[config.mk]
export PLATFORM = asap7
export DESIGN_NAME = sqrt_fpu
export DESIGN_NICKNAME = d
export VERILOG_FILES = /design/src/rtl/sqrt_fpu.sv
export SDC_FILE = /design/constraint.sdc
export NUM_CORES = 1
export LEC_CHECK = 0
export ABC_CLOCK_PERIOD_IN_PS = 5430
export BUFFER_PORTS_ARGS = -buffer_cell BUFx2_ASAP7_75t_R
export CAP_MARGIN = 10
export CORE_MARGIN = 1.2
export CORE_UTILIZATION = 50
export CORNER = BC
export CTS_CLUSTER_DIAMETER = 5
export CTS_CLUSTER_SIZE = 16
export DETAILED_ROUTE_END_ITERATION = 8
export HOLD_SLACK_MARGIN = 8.0
export PLACE_DENSITY = 0.71
export SYNTH_ARGS = -nofsm -noshare
export SYNTH_HDL_FRONTEND = slang
export SYNTH_SLANG_ARGS = --single-unit
export TNS_END_PERCENT = 5
[constraint.sdc]
# times in ps, capacitances in fF
create_clock -name clk -period 5430 [get_ports clk]
set_clock_uncertainty 20 [all_clocks]
set_input_delay 814.5 -clock clk [delete_from_list [all_inputs] [get_ports clk]]
set_output_delay 814.5 -clock clk [all_outputs]
set_load 10 [all_outputs]
[src/rtl/sqrt_fpu.sv]
// Single-cycle IEEE-754 binary32 square root, round-to-nearest-even, registered outputs.
// Optional macro SQRT_FPU_SUBNORMAL_EN: normalize subnormal operands instead of flushing them.
module sqrt_fpu (
    input  logic        clk,
    input  logic        rst,
    input  logic [31:0] A,
    output logic [31:0] result,
    output logic        overflow,
    output logic        underflow,
    output logic        exception
);

    localparam logic [31:0] QNAN = 32'h7FC0_0000;
    localparam logic [31:0] PINF = 32'h7F80_0000;

    logic        sign;
    logic [7:0]  bexp;
    logic [22:0] frac_in;
    logic        is_nan;
    logic        is_inf;
    logic        is_zero;
    logic        is_sub;

    assign sign    = A[31];
    assign bexp    = A[30:23];
    assign frac_in = A[22:0];
    assign is_nan  = (bexp == 8'hFF) && (frac_in != 23'd0);
    assign is_inf  = (bexp == 8'hFF) && (frac_in == 23'd0);
    assign is_zero = (bexp == 8'h00) && (frac_in == 23'd0);
    assign is_sub  = (bexp == 8'h00) && (frac_in != 23'd0);

    // Significand 1.m in sig[23:0] and unbiased exponent before the parity fix-up.
    logic [23:0]       sig;
    logic signed [9:0] e_raw;

`ifdef SQRT_FPU_SUBNORMAL_EN
    logic [4:0] msb_pos;
    logic [4:0] shift;

    always_comb begin
        msb_pos = 5'd0;
        for (int i = 0; i < 23; i++) begin
            if (frac_in[i]) msb_pos = 5'(i);
        end
        shift = 5'd23 - msb_pos;
    end

    always_comb begin
        if (is_sub) begin
            sig   = {1'b0, frac_in} << shift;
            e_raw = -10'sd126 - $signed({5'b00000, shift});
        end else begin
            sig   = {1'b1, frac_in};
            e_raw = $signed({2'b00, bexp}) - 10'sd127;
        end
    end
`else
    assign sig   = {1'b1, frac_in};
    assign e_raw = $signed({2'b00, bexp}) - 10'sd127;
`endif

    // Odd exponents move one factor of two into the radicand so the halving is exact.
    logic              e_odd;
    logic signed [9:0] e_even;
    logic [49:0]       rad;

    assign e_odd  = e_raw[0];
    assign e_even = e_odd ? (e_raw - 10'sd1) : e_raw;
    assign rad    = e_odd ? {sig, 26'd0} : {1'b0, sig, 25'd0};

    // Unrolled restoring root: 25 result bits (24-bit significand plus guard).
    logic [24:0] q;
    logic [27:0] rem_v;
    logic [27:0] trial;

    always_comb begin
        q     = 25'd0;
        rem_v = 28'd0;
        trial = 28'd0;
        for (int i = 24; i >= 0; i--) begin
            rem_v = {rem_v[25:0], rad[2*i+1 -: 2]};
            trial = {1'b0, q, 2'b01};
            if (rem_v >= trial) begin
                rem_v = rem_v - trial;
                q     = {q[23:0], 1'b1};
            end else begin
                q     = {q[23:0], 1'b0};
            end
        end
    end

    logic              guard;
    logic              sticky;
    logic              round_up;
    logic [24:0]       sum;
    logic [22:0]       frac_out;
    logic signed [9:0] res_e;

    assign guard    = q[0];
    assign sticky   = (rem_v != 28'd0);
    assign round_up = guard & (sticky | q[1]);
    assign sum      = {1'b0, q[24:1]} + {24'd0, round_up};
    // A carry out means the significand reached 2.0: shift right and bump the exponent.
    assign frac_out = sum[24] ? sum[23:1] : sum[22:0];
    assign res_e    = (e_even >>> 1) + 10'sd127 + (sum[24] ? 10'sd1 : 10'sd0);

    logic [31:0] result_d;
    logic        underflow_d;
    logic        exception_d;

    always_comb begin
        result_d    = 32'd0;
        underflow_d = 1'b0;
        exception_d = 1'b0;
        if (is_nan) begin
            result_d    = QNAN;
            exception_d = 1'b1;
        end else if (is_zero) begin
            result_d = {sign, 31'd0};
        end else if (sign) begin
            result_d    = QNAN;
            exception_d = 1'b1;
        end else if (is_inf) begin
            result_d = PINF;
        end else begin
            result_d = {1'b0, res_e[7:0], frac_out};
`ifndef SQRT_FPU_SUBNORMAL_EN
            if (is_sub) begin
                result_d    = 32'd0;
                underflow_d = 1'b1;
            end
`endif
        end
    end

    always_ff @(posedge clk or posedge rst) begin
        if (rst) begin
            result    <= 32'd0;
            overflow  <= 1'b0;
            underflow <= 1'b0;
            exception <= 1'b0;
        end else begin
            result    <= result_d;
            overflow  <= 1'b0;
            underflow <= underflow_d;
            exception <= exception_d;
        end
    end

endmodule

==> impl_metrics.json, run 1 <==
{
  "number_of_standard_cell_rows_in_the_floorplan": 116,
  "routedLengthm2_microns": 4670,
  "crit_path_start_kind": "input port",
  "post-synth-top-area-cell": "XNOR2x2",
  "highest_count_cells_in_the_layout_ignoring_fill_and_taps": "461 x XNOR2x2, 339 x AO21x1, 337 x AND2x2",
  "maximum_frequency_from_static_timing_analysis_ghz": 0.187,
  "global_route.usage.total_pct": 13.5,
  "numPortBuffers": 67,
  "drc": 0,
  "die_wd_microns": 33.9,
  "clock_tree_from_tritoncts": "built",
  "worstHoldPathType": "in -> reg",
  "max_slew.worst_pin.slew_ps": 233,
  "synth_seq_area_share_pct": 2.60,
  "hpwl_microns": 10700,
  "grt_start_max_net_pins": 65,
  "top_signal_layer_used": "M6",
  "h-tree-depth": 2,
  "num_antenna_cells": 0,
  "layout_worst_path_cycle_share_pct": 98.6,
  "postSynthRegisterBits": 34,
  "yosysUniqueCellTypes": 70,
  "pin_count": 69,
  "grt_first_pass_wirelength_microns": 20000,
  "clockRootBuffer": "BUFx8",
  "critPathCaptureType": "flop",
  "report.final.setup_viol": 0,
  "setup_total_negative_slack_ps": 0,
  "post_route_cells_drive_above_1_share_pct": 47.7,
  "detailroute.via_count": 42648,
  "maxCapViolCount": 0,
  "timing.critical_path.mode_cell": "AO21x1",
  "post_synth_inst_count": 4217,
  "num-nets-final": 4199,
  "fp.dieArea_sq_um": 1150,
  "synth_area_leaders": "XNOR2x2 15%, AO21x1 6.0%, AND2x2 5.9%, NAND2x1 4.9%, OA21x2 4.5%",
  "drt_first_pass_iters": 4,
  "worst-endpoint-arrival_ps": 5357,
  "place_congestion": 0.654,
  "route.detailed.vias_per_inst": 9.61,
  "start_util_pct": 50.4,
  "floorplan.core_area_sq_um": 984,
  "slew_headroom_pct": 27.2,
  "critPathKind": "in -> reg",
  "finalCriticalPeriod_ps": 5355,
  "detail_route.iter0.violations": 991,
  "slowest_stage": "OR3x4",
  "numCtsBuffers": 5,
  "first_global_vias": 35537,
  "final-max-slew-violation-count": 0,
  "die_y_microns": 33.9,
  "syn-mean-instance-area_sq_um": 0.118,
  "path_clk_slew_ps": 11,
  "synth.yosys.warnings": 1,
  "postLayoutCellArea_sq_um": 490,
  "synth-main-ff-cell": "DFFASRHQNx1",
  "timing.critical_path.required_ps": 5432,
  "placedInstanceArea_sq_um": 484,
  "flow.area_growth_from_synthesis_pct": -1.17,
  "dr_wl_m4_microns": 1850,
  "postRouteWirelength_microns": 13800,
  "hold_violations": 0,
  "run_status": "complete, no violations",
  "clock_sink_count": 34,
  "unrepaired_setup_endpoints_after_global_routing": "false",
  "synthArstFlopShare_pct": 100,
  "routedWlPerCell_microns": 3.10,
  "mostFrequentLayoutCell": "XNOR2x2",
  "postRouteAntennaNets": 0,
  "critPathMaxStageDelay_ps": 57,
  "post_synth_instance_area_sq_um": 496,
  "grt-ovfl-total": 0,
  "synth.top_cell.area_share_pct": 14.9,
  "path_max_fanout": 35,
  "detailroute.wirelength.m3_microns": 6900,
  "cts-root-to-sink-buffers": 2
}
## cells in the mapped netlist, types with 85 or more instances
library cell	count
INVx1	163
AO21x1	339
NAND2x1	278
AOI21x1	120
BUFx6f	85
OR2x2	112
AND2x2	337
MAJx2	143
AND3x1	217
NOR2x1	113
OAI21x1	94
XNOR2x2	461
AND4x1	90
OA21x2	217
OA211x2	129
OR3x1	186
## routing by layer
metal	track usage, %	up-vias
M6	0	0
M4	2.30	301
M3	28.9	3487
M1	-	15363
M5	1.85	2
M2	31.7	23495
M7	0	-
## registers in the layout, summed over array words and instances, names as in the netlist
register and cells:
underflow 1, exception 1, result 32
## repair_timing
item,in CTS,in global routing
hold buffers,0,0
pin swaps,4,6
setup endpoints to repair,31,31
setup buffers,9,16
gates resized for setup,4,11
cloned,4,4
## layout make-up
cell class                 count  area [sq um]
sequential                    34          12.9
fill                        5171           494
inverter                     178          8.53
tie                           35          1.53
clock buffer                   8          1.36
timing repair buffer         184          15.7
multi-input combinational   3708           441
tap                          291          8.49
## metrics by stage
stage | cells | hold WS, ps | worst slack, ps | util [%]
floorplan | 4250 | 797 | 116 | -
detailed placement | 4397 | 812 | -310 | 49.2
global route | 4438 | 774 | 5.30 | 49.8
global placement | 4397 | 812 | -264 | 49.2
finish | 4438 | 774 | 75.3 | 49.8
CTS | 4418 | 774 | 0.508 | 49.5
## path summary, 6_finish.rpt
kind                       start         end  slack [ps]  cells past startpoint
max                        A[23]  result[16]          75                    172
min                        A[31]  result[31]         774                      2
max in group asynchronous    rst   result[8]        4544                      2
min in group asynchronous    rst  result[28]         809                      2
## critical path: cells and delay by family
family,cells,cell delay (ps)
buffers and inverters,24,538
adders and majority gates,20,485
AOI/OAI and AO/OA,69,1696
xor gates and xnor gates,13,369
and+or+nand+nor,46,1261
## cells by family (layout without fill, tap and decap cells)
family	after synthesis	in the layout	share of synthesized area (%)
AOI/OAI and AO/OA	1397	1402	36.2
other	2	35	0.0176
adders and majority gates	162	162	4.57
buffers and inverters	481	370	8.65
and+or+nand+nor	1629	1632	31.3
DFF	34	34	2.60
xor gates and xnor gates	512	512	16.6
Power of run 1 is left out: the tool's default activity adds up to more than one toggle a clock period on the data nets, which glitch-free logic cannot reach.
==> run 2: changes to the inputs <==
- ABC_CLOCK_PERIOD_IN_PS: 5430 -> 4940
- PLACE_DENSITY: 0.71 -> 0.68
- clock period: 5430 -> 4940 ps (I/O delays scaled with it)
==> run 2 against run 1 <==
  * Sequential share of layout area about the same
  * Routed wire length increased by 0.50%
  * Final cell count increased by 1.3%
  * Design area increased by 1.2%
  * Clock-buffer cell count decreased by 1
  * Sequential cell count unchanged
  * Utilization increased by 0.60 points
  * Setup slack improved by 12 ps
  * Largest cell class unchanged
  * Non-clock buffer count increased by 61
==> impl_metrics.json, run 2 (synthesis gave the netlist of run 1 again) <==
{
  "run_status": "complete, no violations",
  "global_route.usage.total_pct": 13.6,
  "die_y_microns": 33.9,
  "fp.dieArea_sq_um": 1150,
  "floorplan.core_area_sq_um": 984,
  "path_max_fanout": 57,
  "largest-register": "result",
  "final-max-slew-violation-count": 0,
  "drt_first_pass_iters": 4,
  "route.detailed.vias_per_inst": 9.44,
  "timing.critical_path.mode_cell": "XNOR2x2",
  "grt_first_pass_wirelength_microns": 20300,
  "cp_num_cells": 175,
  "routedWlPerCell_microns": 3.07,
  "first_global_vias": 35658,
  "post_route_core_utilization_pct": 50.4,
  "hold_violations": 0,
  "critPathMaxStageDelay_ps": 45,
  "maximum_frequency_from_static_timing_analysis_ghz": 0.206,
  "hpwl_microns": 10700,
  "finalCriticalPeriod_ps": 4852,
  "worst_setup_path_startpoint": "A[21]",
  "cts-root-to-sink-buffers": 2,
  "postRouteAntennaNets": 0,
  "maxCapViolCount": 0,
  "report.final.setup_viol": 0,
  "max_slew.worst_pin.slew_ps": 213,
  "slowest_stage": "OR3x4",
  "worst-endpoint-arrival_ps": 4855,
  "crit_path_start_kind": "input port",
  "drc": 0,
  "critPathCaptureType": "flop",
  "largest_register_ff_count": 32,
  "post_route_cells_drive_above_1_share_pct": 49.0,
  "highest_count_cells_in_the_layout_ignoring_fill_and_taps": "461 x XNOR2x2, 331 x AND2x2, 331 x AO21x1",
  "placedCellCount": 4445,
  "worstHoldPathType": "in -> reg",
  "mostFrequentLayoutCell": "XNOR2x2",
  "numCtsBuffers": 5,
  "pin_count": 69,
  "path_clk_slew_ps": 11,
  "grt-ovfl-total": 0,
  "cts.hold.buffers_added": 0,
  "clockRootBuffer": "BUFx8",
  "start_util_pct": 50.4,
  "grt_start_max_net_pins": 65,
  "timing.critical_path.required_ps": 4942,
  "critPathKind": "in -> reg",
  "die_wd_microns": 33.9,
  "postRouteWirelength_microns": 13800,
  "numPortBuffers": 67,
  "number_of_standard_cell_rows_in_the_floorplan": 116,
  "clock_tree_from_tritoncts": "built",
  "clock_sink_count": 34,
  "detailroute.via_count": 42430,
  "num_antenna_cells": 0,
  "slew_headroom_pct": 33.3,
  "num-nets-final": 4258,
  "h-tree-depth": 2,
  "top_registers": "result: 32 flops, exception: 1 flops, underflow: 1 flops",
  "detail_route.iter0.violations": 1055,
  "flow.area_growth_from_synthesis_pct": 0.00867,
  "worst_setup_path_endpoint": "result[19]",
  "final_instance_count_excl_fillers": 4497,
  "critical_path.n_buffers_inverters": 20,
  "place_congestion": 0.643,
  "layout_worst_path_cycle_share_pct": 98.2,
  "path_delay_family": "compound AO/OA/AOI/OAI gates"
}
run 2: cell count changes in the layout (fill, tap and decap cells not counted), moves of 3 or more:
cell	delta
BUFx3	+59
AND2x4	+6
AO21x2	+8
NAND2x1	-3
INVx1	-4
AND2x2	-6
AO21x1	-8
NAND2x2	+3
run 2: what timing repair did:
item | CTS | global route
cloned | 4 | 2
resized for setup | 3 | 12
endpoints found under the setup margin | 31 | 31
pin swaps | 4 | 18
setup buffers | 7 | 31
run 2: per-layer routing:
metal	up-vias	global-route usage (%)	wire [microns]
M1	15474	-	-
M2	23518	32.4	4880
M3	3180	29.3	6960
M4	253	2.27	1730
M5	5	1.48	256
M6	0	0	4
M7	-	0	0
run 2: worst min path at each step:
stage,to,depth (start not counted),startpoint
floorplan,result[31],1,A[31]
global placement,result[31],2,A[31]
detailed placement,result[31],2,A[31]
CTS,result[31],2,A[31]
global route,result[31],2,A[31]
finish,result[31],2,A[31]
run 2: through the flow:
stage	instance area, sq um	setup TNS, ps	hold WS (ps)	setup slack, ps
4_1_cts	492	0	700	9.52
2_1_floorplan	501	-2193	723	-83.3
6_report	496	0	700	87.6
5_1_grt	496	-0.979	699	-0.884
3_3_place_gp	490	-5972	738	-210
3_5_place_dp	490	-7126	738	-248
run 2: cell type report:
class / instances / area, sq um
flip-flops and latches: 34 / 12.9
clock buffers: 7 / 1.18
tie cells: 35 / 1.53
well taps: 291 / 8.49
fillers: 5257 / 489
repair buffers: 245 / 21.2
inverters: 178 / 8.40
clock inverters: 1 / 0.102
multi-input cells: 3706 / 442
Power of run 2 is left out for the same reason.
==> run 3: changes to the inputs <==
- ABC_AREA: default -> 1
- GPL_TIMING_DRIVEN: default -> 0
==> run 3 against run 2 <==
  * Sequential share of layout area down 0.35 points
  * Setup slack better by 30 ps
  * Final cell count up 29%
  * Routed wire length down 0.76%
  * First-iteration DRC count fell by 55%
  * Hold slack worse by 9.1 ps
  * Critical path depth grew 68
  * Non-clock buffer count up 185
  * Global-route usage decreased by 0.55 points
  * Largest cell class unchanged
  * Highest routed layer is now M5
==> impl_metrics.json, run 3 <==
{
  "synth.top_cell.area_share_pct": 15.2,
  "numCtsBuffers": 5,
  "fillerInstances": 6179,
  "slowest_stage": "XOR2x2",
  "post_route_core_utilization_pct": 54.0,
  "drt_first_pass_iters": 4,
  "cts-root-to-sink-buffers": 2,
  "postRouteWirelength_microns": 13700,
  "number_of_standard_cell_rows_in_the_floorplan": 120,
  "cts.hold.buffers_added": 0,
  "hpwl_microns": 11700,
  "area.sequential_sq_um": 12.9,
  "placedInstanceArea_sq_um": 553,
  "die_wd_microns": 35.2,
  "timing.critical_path.required_ps": 4946,
  "die_y_microns": 35.2,
  "h-tree-depth": 2,
  "place_congestion": 0.617,
  "synth-main-ff-cell": "DFFASRHQNx1",
  "detailroute.via_count": 42410,
  "clockRootBuffer": "BUFx8",
  "timing.critical_path.mode_cell": "AOI21x1",
  "layout_worst_path_cycle_share_pct": 97.6,
  "synth_area_leaders": "NAND2x1 15%, AOI21x1 15%, OAI21x1 13%, NOR2x1 13%, XOR2x2 8.5%",
  "area_of_the_multi_input_gates_sq_um": 458,
  "final-max-slew-violation-count": 0,
  "num-nets-final": 5539,
  "highest_count_cells_in_the_layout_ignoring_fill_and_taps": "922 x NAND2x1, 804 x INVx1, 762 x NOR2x1",
  "max_slew.worst_pin.slew_ps": 102,
  "start_util_pct": 50.6,
  "first_global_vias": 38076,
  "maxCapViolCount": 0,
  "routedWlPerCell_microns": 2.37,
  "critPathKind": "in -> reg",
  "largest_register_ff_count": 32,
  "syn-mean-instance-area_sq_um": 0.103,
  "run_status": "complete, no violations",
  "largest-register": "result",
  "synthArstFlopShare_pct": 100,
  "final.setup.worst_slack_ps": 118,
  "worst-endpoint-arrival_ps": 4829,
  "postLayoutCellArea_sq_um": 572,
  "finalCriticalPeriod_ps": 4822,
  "drc": 0,
  "pin_count": 69,
  "pre_cts_slack_ps": -441,
  "route.detailed.vias_per_inst": 7.33,
  "floorplan.core_area_sq_um": 1060,
  "synth.yosys.warnings": 1,
  "post_synth_inst_count": 5209,
  "detail_route.iter0.violations": 472,
  "post_synth_instance_area_sq_um": 537,
  "critPathMaxStageDelay_ps": 31,
  "postSynthRegisterBits": 34,
  "grt_first_pass_wirelength_microns": 20600,
  "yosysUniqueCellTypes": 54,
  "path_delay_family": "simple AND/OR/NAND/NOR gates",
  "postRouteAntennaNets": 0,
  "grt_start_max_net_pins": 17,
  "mostFrequentLayoutCell": "NAND2x1",
  "post-synth-top-area-cell": "NAND2x1",
  "worstHoldPathType": "in -> async",
  "numPortBuffers": 67,
  "report.final.setup_viol": 0,
  "post_route_cells_drive_above_1_share_pct": 21.9,
  "slew_headroom_pct": 68.2,
  "critPathCaptureType": "flop",
  "path_clk_slew_ps": 14,
  "critical_path.n_buffers_inverters": 67,
  "synth_seq_area_share_pct": 2.40,
  "hold_violations": 0,
  "num_antenna_cells": 0,
  "flow.area_growth_from_synthesis_pct": 6.63,
  "crit_path_start_kind": "input port",
  "path_max_fanout": 10,
  "synth_top_cells_by_count": "935 x NAND2x1, 808 x INVx1, 780 x NOR2x1, 683 x AOI21x1, 588 x OAI21x1",
  "fp.dieArea_sq_um": 1240,
  "clock_tree_from_tritoncts": "built",
  "clock_sink_count": 34,
  "maximum_frequency_from_static_timing_analysis_ghz": 0.207,
  "grt-ovfl-total": 0,
  "global_route.usage.total_pct": 13.1,
  "synthMostInstantiatedCell": "NAND2x1",
  "top_registers": "result: 32 flops, exception: 1 flops, underflow: 1 flops"
}
run 3: cell types whose count changed in the layout (fill, tap and decap cells not counted), sizes merged, moves of 428 or more:
cell   previous run  this run
OAI21            96       588
NOR2            115       821
XNOR2           467        39
NAND2           283      1009
INV             179       829
AOI21           120       683
run 3: repair_timing:
| action | 4_1_cts | 5_1_grt |
|---|---|---|
| gates cloned | 0 | 0 |
| gates resized for setup | 22 | 34 |
| setup buffers | 48 | 120 |
| pin swaps | 35 | 80 |
| endpoints found under the setup margin | 31 | 31 |
run 3: layout make-up:
type / instances / area share [%]
clock buffers: 8 / 0.237
flip-flops and latches: 34 / 2.25
repair buffers: 237 / 3.59
tie cells: 35 / 0.267
well taps: 301 / 1.53
inverters: 829 / 6.42
plain buffers: 193 / 5.76
multi-input cells: 4151 / 79.9
run 3: through the flow:
| stage | std cells | TNS, ps | hold WS, ps |
|---|---|---|---|
| after floorplan | 5242 | 0 | 726 |
| after global placement | 5610 | -11112 | 742 |
| after detailed placement | 5612 | -11409 | 734 |
| after CTS | 5668 | 0 | 686 |
| after global routing | 5788 | -81.6 | 689 |
| final | 5788 | 0 | 691 |
run 3: cell families after synthesis:
family,Yosys count,synth area share [%]
buffers and inverters,1022,12.9
DFF,34,2.40
adders and majority gates,48,1.43
and+or+nand+nor,2277,41.6
xor gates and xnor gates,324,9.68
other,2,0.0163
AOI/OAI and AO/OA,1502,31.9
run 3: routing by layer:
metal / wire (microns) / GRT usage, %
M2: 5280 / 30.4
M3: 7100 / 28.7
M4: 1130 / 2.10
M5: 217 / 1.60
M6: 0 / 0
M7: 0 / 0
run 3: path summary, 6_finish.rpt:
path	startpoint	endpoint	slack, ps	depth (start not counted)
hold / removal	rst	result[18]	691	2
min in group clk	A[31]	result[31]	697	3
setup / recovery	A[23]	result[17]	118	243
max in group asynchronous	rst	result[21]	4163	3
Power of run 3 is left out for the same reason.
